[src/rtl/smart_home_pkg.sv]
// rtl/smart_home_pkg.sv - shared types, sizes and fan thresholds for the smart_home controller
package smart_home_pkg;

    localparam int NUM_ZONES     = 8;
    localparam int NUM_DOORS     = 3;
    localparam int CLIMATE_ZONES = 3;

    typedef logic [16:0] pw_t;
    typedef logic [6:0]  temp_t;
    typedef logic [2:0]  lux_t;

    localparam temp_t FAN_T1 = 7'd24;
    localparam temp_t FAN_T2 = 7'd29;
    localparam temp_t FAN_T3 = 7'd34;

    function automatic logic [1:0] fan_level(input temp_t t);
        if (t <= FAN_T1) begin
            return 2'd0;
        end else if (t <= FAN_T2) begin
            return 2'd1;
        end else if (t <= FAN_T3) begin
            return 2'd2;
        end
        return 2'd3;
    endfunction

endpackage

[src/rtl/smart_home_if.sv]
// rtl/smart_home_if.sv - sensor/button inputs and actuator/alarm outputs of the smart_home controller
interface smart_home_if;
    import smart_home_pkg::*;

    logic [NUM_ZONES-1:0]      smokeDetector;
    logic [NUM_ZONES-1:0]      doorState;
    logic [NUM_ZONES-1:0]      windowState;
    logic [NUM_ZONES-1:0]      humanDetector;
    logic [NUM_ZONES-1:0]      motionSensor;
    logic [NUM_ZONES-1:0]      lock_button;
    logic [NUM_DOORS-1:0]      doorEnable;
    logic [NUM_DOORS-1:0]      rs_buttonState;
    logic [NUM_DOORS-1:0]      e_buttonState;
    pw_t  [NUM_DOORS-1:0]      in_password;
    pw_t  [NUM_DOORS-1:0]      change_password;
    temp_t [CLIMATE_ZONES-1:0] temperature;
    lux_t  [CLIMATE_ZONES-1:0] luminosity;
    logic                      stove_state;
    logic                      garageState;
    pw_t                       garage_in_password;
    pw_t                       garage_change_password;
    logic                      garage_rs_button;
    logic                      garage_e_button;
    logic                      garage_lock_button;

    logic [NUM_ZONES-1:0]      burglar_alarm_enable;
    logic                      unlock;
    logic                      fire_alarm;
    logic                      chimney;
    logic                      garage_alarm;
    logic                      garageLocked;
    logic [NUM_ZONES-1:0]      light;
    logic [NUM_ZONES-1:0]      heater;
    logic [NUM_ZONES-1:0]      airConditioner;
    logic [NUM_ZONES-1:0][1:0] fan_speed;

    modport master (
        output smokeDetector, doorState, windowState, humanDetector, motionSensor,
               lock_button, doorEnable, rs_buttonState, e_buttonState, in_password,
               change_password, temperature, luminosity, stove_state, garageState,
               garage_in_password, garage_change_password, garage_rs_button,
               garage_e_button, garage_lock_button,
        input  burglar_alarm_enable, unlock, fire_alarm, chimney, garage_alarm,
               garageLocked, light, heater, airConditioner, fan_speed
    );

    modport slave (
        input  smokeDetector, doorState, windowState, humanDetector, motionSensor,
               lock_button, doorEnable, rs_buttonState, e_buttonState, in_password,
               change_password, temperature, luminosity, stove_state, garageState,
               garage_in_password, garage_change_password, garage_rs_button,
               garage_e_button, garage_lock_button,
        output burglar_alarm_enable, unlock, fire_alarm, chimney, garage_alarm,
               garageLocked, light, heater, airConditioner, fan_speed
    );

endinterface

[src/rtl/smart_home_pw_lock.sv]
// rtl/smart_home_pw_lock.sv - password lock: stored password, button edge detect, locked flag, change logic
module pw_lock
    import smart_home_pkg::*;
#(
    parameter pw_t DEFAULT_PW = 17'd45675
) (
    input  logic clk,
    input  logic rst,
    input  logic enable,
    input  pw_t  in_password,
    input  pw_t  change_password,
    input  logic rs_button,
    input  logic e_button,
    input  logic lock_button,
    output logic locked,
    output logic unlock_event
);

    pw_t  stored;
    logic e_q;
    logic lock_q;
    logic e_rise;
    logic lock_rise;
    logic match;

    always_comb begin
        e_rise       = e_button & ~e_q;
        lock_rise    = lock_button & ~lock_q;
        match        = (in_password == stored);
        unlock_event = e_rise & ~rs_button & enable & match;
    end

    // Edge registers load the live button during reset so a held button never looks like a press.
    always_ff @(posedge clk) begin
        if (rst) begin
            stored <= DEFAULT_PW;
            locked <= 1'b1;
            e_q    <= e_button;
            lock_q <= lock_button;
        end else begin
            e_q    <= e_button;
            lock_q <= lock_button;
            if (e_rise && rs_button && match) begin
                stored <= change_password;
            end
            if (lock_rise) begin
                locked <= 1'b1;
            end else if (unlock_event) begin
                locked <= 1'b0;
            end
        end
    end

endmodule

[src/rtl/smart_home_ctrl.sv]
// rtl/smart_home_ctrl.sv - whole-house controller top; SMART_HOME_GARAGE_EN builds the garage password lock
module smart_home_ctrl
    import smart_home_pkg::*;
#(
    parameter pw_t   DEFAULT_PW = 17'd45675,
    parameter temp_t HEAT_BELOW = 7'd18,
    parameter temp_t COOL_ABOVE = 7'd26,
    parameter lux_t  DARK_BELOW = 3'd3
) (
    input  logic        clk,
    input  logic        rst,
    smart_home_if.slave io
);

    logic [NUM_DOORS-1:0]      door_locked;
    logic [NUM_DOORS-1:0]      door_unlock_evt;
    logic [NUM_ZONES-1:0]      lock_q;
    logic [NUM_ZONES-1:0]      lock_rise;
    logic [NUM_ZONES-1:0]      armed;
    logic [NUM_ZONES-1:0]      light_d;
    logic [NUM_ZONES-1:0]      heater_d;
    logic [NUM_ZONES-1:0]      cool_d;
    logic [NUM_ZONES-1:0][1:0] fan_d;
    logic                      garage_locked;
    logic                      garage_alarm_d;

    generate
        for (genvar d = 0; d < NUM_DOORS; d++) begin : g_door
            pw_lock #(.DEFAULT_PW(DEFAULT_PW)) u_lock (
                .clk             (clk),
                .rst             (rst),
                .enable          (io.doorEnable[d]),
                .in_password     (io.in_password[d]),
                .change_password (io.change_password[d]),
                .rs_button       (io.rs_buttonState[d]),
                .e_button        (io.e_buttonState[d]),
                .lock_button     (io.lock_button[d]),
                .locked          (door_locked[d]),
                .unlock_event    (door_unlock_evt[d])
            );
        end
    endgenerate

`ifdef SMART_HOME_GARAGE_EN
    logic garage_unlock_evt;

    pw_lock #(.DEFAULT_PW(DEFAULT_PW)) u_garage_lock (
        .clk             (clk),
        .rst             (rst),
        .enable          (1'b1),
        .in_password     (io.garage_in_password),
        .change_password (io.garage_change_password),
        .rs_button       (io.garage_rs_button),
        .e_button        (io.garage_e_button),
        .lock_button     (io.garage_lock_button),
        .locked          (garage_locked),
        .unlock_event    (garage_unlock_evt)
    );

    assign garage_alarm_d = garage_locked & io.garageState;
`else
    // Without a garage lock the garage counts as permanently locked, so any opening alarms.
    assign garage_locked  = 1'b1;
    assign garage_alarm_d = io.garageState;
`endif

    assign io.garageLocked = garage_locked;
    assign lock_rise       = io.lock_button & ~lock_q;

    always_comb begin
        light_d  = io.motionSensor;
        heater_d = '0;
        cool_d   = '0;
        fan_d    = '0;
        for (int i = 0; i < CLIMATE_ZONES; i++) begin
            light_d[i] = io.motionSensor[i] & (io.luminosity[i] < DARK_BELOW);
            if (io.humanDetector[i]) begin
                heater_d[i] = (io.temperature[i] < HEAT_BELOW);
                cool_d[i]   = (io.temperature[i] > COOL_ABOVE);
                fan_d[i]    = fan_level(io.temperature[i]);
            end
        end
    end

    // A fresh arm press wins over a simultaneous disarm by unlock.
    always_ff @(posedge clk) begin
        if (rst) begin
            lock_q                  <= io.lock_button;
            armed                   <= '0;
            io.burglar_alarm_enable <= '0;
            io.unlock               <= 1'b0;
            io.fire_alarm           <= 1'b0;
            io.chimney              <= 1'b0;
            io.garage_alarm         <= 1'b0;
            io.light                <= '0;
            io.heater               <= '0;
            io.airConditioner       <= '0;
            io.fan_speed            <= '0;
        end else begin
            lock_q                  <= io.lock_button;
            armed                   <= (armed & ~{NUM_ZONES{|door_unlock_evt}}) | lock_rise;
            io.burglar_alarm_enable <= armed & (io.doorState | io.windowState | io.humanDetector);
            io.unlock               <= |(~door_locked);
            io.fire_alarm           <= |io.smokeDetector;
            io.chimney              <= io.stove_state | (|io.smokeDetector);
            io.garage_alarm         <= garage_alarm_d;
            io.light                <= light_d;
            io.heater               <= heater_d;
            io.airConditioner       <= cool_d;
            io.fan_speed            <= fan_d;
        end
    end

endmodule

[src/flat_wrapper.sv]
// flat-port wrapper written by rule: the top's interface ports become plain ports
module smart_home_ctrl_flat import smart_home_pkg::*;
#(
    parameter pw_t   DEFAULT_PW = 17'd45675,
    parameter temp_t HEAT_BELOW = 7'd18,
    parameter temp_t COOL_ABOVE = 7'd26,
    parameter lux_t  DARK_BELOW = 3'd3
)
  (clk, rst, io_smokeDetector, io_doorState, io_windowState, io_humanDetector, io_motionSensor, io_lock_button, io_doorEnable, io_rs_buttonState, io_e_buttonState, io_in_password, io_change_password, io_temperature, io_luminosity, io_stove_state, io_garageState, io_garage_in_password, io_garage_change_password, io_garage_rs_button, io_garage_e_button, io_garage_lock_button, io_burglar_alarm_enable, io_unlock, io_fire_alarm, io_chimney, io_garage_alarm, io_garageLocked, io_light, io_heater, io_airConditioner, io_fan_speed);
  smart_home_if io_i ();
  input  logic clk;
  input  logic rst;
  input wire logic [$bits(io_i.smokeDetector)-1:0] io_smokeDetector;
  input wire logic [$bits(io_i.doorState)-1:0] io_doorState;
  input wire logic [$bits(io_i.windowState)-1:0] io_windowState;
  input wire logic [$bits(io_i.humanDetector)-1:0] io_humanDetector;
  input wire logic [$bits(io_i.motionSensor)-1:0] io_motionSensor;
  input wire logic [$bits(io_i.lock_button)-1:0] io_lock_button;
  input wire logic [$bits(io_i.doorEnable)-1:0] io_doorEnable;
  input wire logic [$bits(io_i.rs_buttonState)-1:0] io_rs_buttonState;
  input wire logic [$bits(io_i.e_buttonState)-1:0] io_e_buttonState;
  input wire logic [$bits(io_i.in_password)-1:0] io_in_password;
  input wire logic [$bits(io_i.change_password)-1:0] io_change_password;
  input wire logic [$bits(io_i.temperature)-1:0] io_temperature;
  input wire logic [$bits(io_i.luminosity)-1:0] io_luminosity;
  input wire logic [$bits(io_i.stove_state)-1:0] io_stove_state;
  input wire logic [$bits(io_i.garageState)-1:0] io_garageState;
  input wire logic [$bits(io_i.garage_in_password)-1:0] io_garage_in_password;
  input wire logic [$bits(io_i.garage_change_password)-1:0] io_garage_change_password;
  input wire logic [$bits(io_i.garage_rs_button)-1:0] io_garage_rs_button;
  input wire logic [$bits(io_i.garage_e_button)-1:0] io_garage_e_button;
  input wire logic [$bits(io_i.garage_lock_button)-1:0] io_garage_lock_button;
  output wire logic [$bits(io_i.burglar_alarm_enable)-1:0] io_burglar_alarm_enable;
  output wire logic [$bits(io_i.unlock)-1:0] io_unlock;
  output wire logic [$bits(io_i.fire_alarm)-1:0] io_fire_alarm;
  output wire logic [$bits(io_i.chimney)-1:0] io_chimney;
  output wire logic [$bits(io_i.garage_alarm)-1:0] io_garage_alarm;
  output wire logic [$bits(io_i.garageLocked)-1:0] io_garageLocked;
  output wire logic [$bits(io_i.light)-1:0] io_light;
  output wire logic [$bits(io_i.heater)-1:0] io_heater;
  output wire logic [$bits(io_i.airConditioner)-1:0] io_airConditioner;
  output wire logic [$bits(io_i.fan_speed)-1:0] io_fan_speed;
  assign io_i.smokeDetector = io_smokeDetector;
  assign io_i.doorState = io_doorState;
  assign io_i.windowState = io_windowState;
  assign io_i.humanDetector = io_humanDetector;
  assign io_i.motionSensor = io_motionSensor;
  assign io_i.lock_button = io_lock_button;
  assign io_i.doorEnable = io_doorEnable;
  assign io_i.rs_buttonState = io_rs_buttonState;
  assign io_i.e_buttonState = io_e_buttonState;
  assign io_i.in_password = io_in_password;
  assign io_i.change_password = io_change_password;
  assign io_i.temperature = io_temperature;
  assign io_i.luminosity = io_luminosity;
  assign io_i.stove_state = io_stove_state;
  assign io_i.garageState = io_garageState;
  assign io_i.garage_in_password = io_garage_in_password;
  assign io_i.garage_change_password = io_garage_change_password;
  assign io_i.garage_rs_button = io_garage_rs_button;
  assign io_i.garage_e_button = io_garage_e_button;
  assign io_i.garage_lock_button = io_garage_lock_button;
  assign io_burglar_alarm_enable = io_i.burglar_alarm_enable;
  assign io_unlock = io_i.unlock;
  assign io_fire_alarm = io_i.fire_alarm;
  assign io_chimney = io_i.chimney;
  assign io_garage_alarm = io_i.garage_alarm;
  assign io_garageLocked = io_i.garageLocked;
  assign io_light = io_i.light;
  assign io_heater = io_i.heater;
  assign io_airConditioner = io_i.airConditioner;
  assign io_fan_speed = io_i.fan_speed;
  smart_home_ctrl #(.DEFAULT_PW(DEFAULT_PW), .HEAT_BELOW(HEAT_BELOW), .COOL_ABOVE(COOL_ABOVE), .DARK_BELOW(DARK_BELOW)) u_core (.clk(clk), .rst(rst), .io(io_i));
endmodule
[config.mk]
export PLATFORM = asap7
export DESIGN_NAME = smart_home_ctrl_flat
export DESIGN_NICKNAME = d
export VERILOG_FILES = /design/src/rtl/smart_home_pkg.sv /design/src/rtl/smart_home_if.sv /design/src/rtl/smart_home_pw_lock.sv /design/src/rtl/smart_home_ctrl.sv /design/src/flat_wrapper.sv
export SDC_FILE = /design/constraint.sdc
export NUM_CORES = 1
export LEC_CHECK = 0
export ABC_CLOCK_PERIOD_IN_PS = 450
export BUFFER_PORTS_ARGS = -buffer_cell BUFx2_ASAP7_75t_R
export CORE_ASPECT_RATIO = 1.4
export CORE_MARGIN = 2
export CORE_UTILIZATION = 51
export CORNER = WC
export CTS_BUF_LIST = BUFx8_ASAP7_75t_R
export CTS_CLUSTER_SIZE = 8
export DETAILED_ROUTE_END_ITERATION = 8
export PLACE_DENSITY = 0.82
export SKIP_CTS_REPAIR_TIMING = 1
export SLEW_MARGIN = 25
export SYNTH_ARGS = -nofsm -noshare
export SYNTH_HDL_FRONTEND = slang
export SYNTH_HIERARCHICAL = 1
export SYNTH_MINIMUM_KEEP_SIZE = 0
export SYNTH_SLANG_ARGS = --single-unit
[constraint.sdc]
# times in ps, capacitances in fF
create_clock -name clk -period 450 [get_ports clk]
set_clock_uncertainty 5 [all_clocks]
set_input_delay 45 -clock clk [delete_from_list [all_inputs] [get_ports clk]]
set_output_delay 45 -clock clk [all_outputs]
set_load 1 [all_outputs]
### Word-level counts from Yosys, hierarchy flattened

Index checks and enable logic that the tools add are counted.

* bits of input ports: 230
* word-level logic and storage cells: 131
* flip-flop bits (word level): 118
* output and inout bits: 53
* memories kept: 0
* latch bits: 0
* bits in writable memories: 0
* bits in read-only memories: 0

* add/sub/neg operators: 0
* bitwise operators: 40
* shift operators: 0
* $lt $le $gt $ge: 18
* multiply operators: 0
* divide/modulo/power cells: 0
* reductions and logical operators: 15
* mux-type cells: 24
* equal/unequal tests: 3

Operators by type and width (number)
* 17-bit == test: 3
* 7-bit by 5-bit less-or-equal comparator with 1-bit output, second input constant: 6
* 8-bit bitwise AND: 3
* 2-bit two-way mux: 12
* 8-bit OR: 3
* 7-bit by 5-bit greater-than comparator with 1-bit output, second input constant: 3
* 7-bit by 6-bit less-or-equal comparator with 1-bit output, second input constant: 3
* 7-bit by 5-bit less-than comparator with 1-bit output, second input constant: 3
* 1-bit bitwise AND: 18
* 8-bit inverter: 2
* 1-bit two-way mux: 12
* 1-bit inverter: 12
* 2-bit OR reduction: 6
* 3-bit by 2-bit less-than comparator with 1-bit output, second input constant: 3
* 8-bit OR reduction: 1
* 1-bit logical AND: 6
* 3-bit OR reduction: 2
* 3-bit inverter: 1
* 1-bit OR: 1

### Depth between registers and ports, before layout

* depth in word-level cells: 9
* depth in mapped cells: 8
* depth with buffers taken out: 8

### By module

The synthesis kept the hierarchy.

Modules (own cells, without submodules)
* pw_lock: cells an instance 122, times used 3, sequential area each 5.832 µm², area each 18.604 µm²
* smart_home_ctrl: cells an instance 229, times used 1, sequential area each 13.997 µm², area each 28.227 µm²

### Worst setup path before layout

OpenSTA, ideal clock, no wires.

* path type: register to register
* start point: reg u_core.g_door[1].u_lock.stored[8]
* end point: reg u_core.armed[0]
* data arrival time: 397.9 ps
* clock period less this slack: 432.9 ps
* required time: 415.0 ps
* path buffers: 0
* library setup time: 30.0 ps
* slack: 17.1 ps
* cell stages (with the launch flop): 9
* path through: DFFHQNx1 -> XOR2x1 -> AND4x1 -> NAND2x1 -> NOR2x1 -> AND4x1 -> OR3x1 -> OA21x2 -> NOR2x1

* word-level cells in the longest chain between the ends: 6

Ends and longest elaborated chain
* start: declaration: RTL line smart_home_pw_lock.sv:19 `pw_t stored;`
* start signal: assignment: RTL line smart_home_pw_lock.sv:44 `stored <= change_password;`
* 17-bit == test: RTL line smart_home_pw_lock.sv:29 `match = (in_password == stored);`
* 1-bit bitwise AND: RTL line smart_home_pw_lock.sv:30 `unlock_event = e_rise & ~rs_button & enable & match;`
* net u_core.door_unlock_evt[1]: RTL line smart_home_ctrl.sv:16 `logic [NUM_DOORS-1:0] door_unlock_evt;`
* 3-bit OR reduction: RTL line smart_home_ctrl.sv:101 `armed <= (armed & ~{NUM_ZONES{|door_unlock_evt}}) | lock_rise;`
* 8-bit inverter: RTL line smart_home_ctrl.sv:101
* 8-bit bitwise AND: RTL line smart_home_ctrl.sv:101
* 8-bit OR: RTL line smart_home_ctrl.sv:101
* end signal: assignment: RTL line smart_home_ctrl.sv:101
* end: declaration: RTL line smart_home_ctrl.sv:19 `logic [NUM_ZONES-1:0] armed;`

The timed path passes the listed nets, and every way through them passes these cells.
A chain may end at the register's enable or synchronous reset.

### Final worst setup path

* start point: reg u_core.g_door[1].u_lock.stored[14]
* end point: reg u_core.armed[7]

Same word-level chain as after synthesis.

==> impl_metrics.tcl <==
set metrics [dict create \
    layout-drive-gt1-share 0.508 \
    dominantRegCellSynth "DFFHQNx1" \
    clock_tree.root_cell "BUFx8" \
    design.die.area_sq_um 285 \
    areaGrowthSynthToFinish_pct 25.7 \
    via_per_inst 6.29 \
    crit_path_top_delay_cell "DFFHQNx1" \
    htree_levels 3 \
    period_share 0.944 \
    ys_types 32 \
    mostFrequentLayoutCells "BUFx2 (273), DFFHQNx1 (108), INVx1 (103), XOR2x1 (33)" \
    final_antenna_net_count 0 \
    crit_required_ps 501 \
    core_area_sq_um 160 \
    wl_per_cell_microns 2.18 \
    dieWidth_microns 14.8 \
    portBuffers 224 \
    post-route-drc-count 0 \
    crit_path_end_kind "flip-flop" \
    netlist_area_sq_um 84.0 \
    fillers 788 \
    initial_core_util 0.527 \
    rsz0062_at_grt "no" \
    syn_area_per_cell_sq_um 0.141 \
    final_common_cell "BUFx2" \
    core.rowCount 55 \
    cp.arrival_ps 475 \
    ys_warn_count 36 \
    detail_route.first_pass.iterations 4 \
    synthArstFlopShare 0 \
    vias 6099 \
    status "finished, final reports clean" \
    ys_seq_elements 108 \
    place.gp.congestion 0.551 \
    clock_path_buffers 2 \
    grt_max_degree 43 \
    clk_pin_slew_ps 31 \
    worst_pin_slew_ps 153 \
    cellLeakagePower_uw 1.22 \
    diodes 0 \
    wl_m4_microns 207 \
    routed_wl_microns 2120 \
    grt_pass1_vias 6018 \
    cp_max_fo 8 \
    cts_tree "built" \
    path_cells "XOR2x2 -> AND4x1 -> NAND2x1 -> NOR2x1 -> AND4x1 -> OR3x2 -> OA21x2 -> NOR2x1" \
    cts_sinks 108 \
    m3RoutedLength_microns 948 \
    die_y_microns 19.2 \
    relSlewSlack 0.523 \
    post-route-util 0.662 \
    yosysSeqAreaShare 0.375 \
    fmax_ghz 2.36 \
    grt_usage 0.0849 \
    ir_drop_mv 2.74 \
    cpPeakStageDelay_ps 91 \
    clk_latency_ps 80 \
    syn_inst 595 \
    setup-tns-final_ps 0 \
    dp_hpwl_microns 1710 \
    power_density_mw_per_mm2 4140 \
    cts_made_buffers 9 \
    m2_length_microns 734 \
    min_path_type "input pin to flip-flop" \
    layout_setup_ws_ps 25.4 \
    grt_pass1_wl_microns 3150 \
    post-place-ws_ps 7.71 \
    overflow 0 \
    critPathKind "flip-flop to flip-flop" \
    maxCapViolations 0 \
    setup_viol_count_final 0 \
    fin_nets 1084 \
    hold_viol 0 \
    boundaryPins 283 \
    layout_min_cycle_time_ps 425 \
    final_max_slew_viol_count 0 \
    drtIter0Drc 101 \
    top_layer "M5" \
    startpoint_type "flip-flop" \
]
==> final cells by class <==
class | count | area [sq um] | area share
Multi-Input combinational cell | 334 | 43.0 | 0.407
Sequential cell | 108 | 31.5 | 0.298
Timing Repair Buffer | 277 | 20.3 | 0.193
Inverter | 103 | 4.51 | 0.0426
Tap cell | 110 | 3.21 | 0.0304
Clock buffer | 9 | 1.57 | 0.0149
Tie cell | 21 | 0.919 | 0.00869
Clock inverter | 7 | 0.627 | 0.00593
==> metal layers <==
| metal | vias up | GRT usage |
|---|---|---|
| M7 | - | 0 |
| M6 | 0 | 0 |
| M5 | 0 | 0.0548 |
| M4 | 151 | 0.0412 |
| M3 | 427 | 0.158 |
| M2 | 3068 | 0.166 |
| M1 | 2453 | - |
==> cells in the mapped netlist, drive strengths merged, types with 3 or more instances <==
library cell  count  area (sq um)
OA211             4         0.467
OA21             15          1.53
OR3              18          1.57
OR4              29          2.96
AO21             27          2.76
INV             103          4.51
NAND2            22          1.92
AND4             49          5.42
AO31             27          6.30
AND2             16          1.57
AND3             16          1.40
NOR2             15          1.31
DFFHQN          108          31.5
OR5               3         0.350
BUF              48          4.99
XOR2             51          8.66
OAI21             3         0.350
NAND3             3         0.875
AOI211           24          4.20
AOI21             5         0.583
OR2               3         0.262
==> cells by family after synthesis <==
| kind of cell | after synthesis | synth area share |
|---|---|---|
| other cells | 2 | 0.00104 |
| flops | 108 | 0.375 |
| simple gates | 176 | 0.213 |
| compound gates | 107 | 0.195 |
| buf+inv | 151 | 0.113 |
| xor+xnor | 51 | 0.103 |
==> worst max-delay path: cells and delay by family, from the launching register on <==
kind / cells / cell delay [ps]
xor+xnor: 1 / 49
compound gates: 1 / 48
simple gates: 6 / 205
flops: 1 / 91
==> through the flow <==
stage | cells | area, sq um | hold slack, ps | power, uW
after global placement | 915 | 101 | 51.0 | 299
final | 969 | 106 | 4.53 | 437
after CTS | 931 | 103 | -39.7 | 434
after detailed placement | 915 | 101 | 51.3 | 301
after global routing | 969 | 106 | 1.43 | 448
after floorplan | 614 | 84.9 | 24.0 | 272
==> flip-flops by register name, indices dropped and copies added, names as in the netlist <==
signal and count:
u_core/io.burglar_alarm_enable 8, u_core/io.chimney 1, u_core/io.unlock 1, u_core/io.garage_alarm 1, u_core/g_door.u_lock/lock_q 3, u_core/g_door.u_lock/e_q 3
u_core/armed 8, u_core/lock_q 8, u_core/io.heater 3, u_core/io.airConditioner 3, u_core/io.light 8, u_core/io.fire_alarm 1
u_core/io.fan_speed 6, u_core/g_door.u_lock/locked 3, u_core/g_door.u_lock/stored 51
==> final timing paths <==
path	to	slack [ps]	start	cells after the start
max	u_core/armed[7]$_SDFF_PP0_	25	u_core/g_door[1].u_lock/stored[14]$_SDFFE_PP0P_	8
min reg2reg	u_core/g_door[0].u_lock/locked$_SDFFE_PP1P_	72	u_core/g_door[0].u_lock/locked$_SDFFE_PP1P_	1
max reg2reg	u_core/armed[7]$_SDFF_PP0_	25	u_core/g_door[1].u_lock/stored[14]$_SDFFE_PP0P_	8
min	u_core/io.heater[2]$_SDFF_PP0_	5	io_temperature[18]	3
==> power breakdown <==
| group | internal, uW | switching [uW] | leakage [uW] |
|---|---|---|---|
| Clock | 60.1 | 79.7 | 0.0400 |
| Combinational | 37.6 | 29.3 | 0.868 |
| Sequential | 227 | 2.02 | 0.315 |
(Power assumes the default switching activity.)
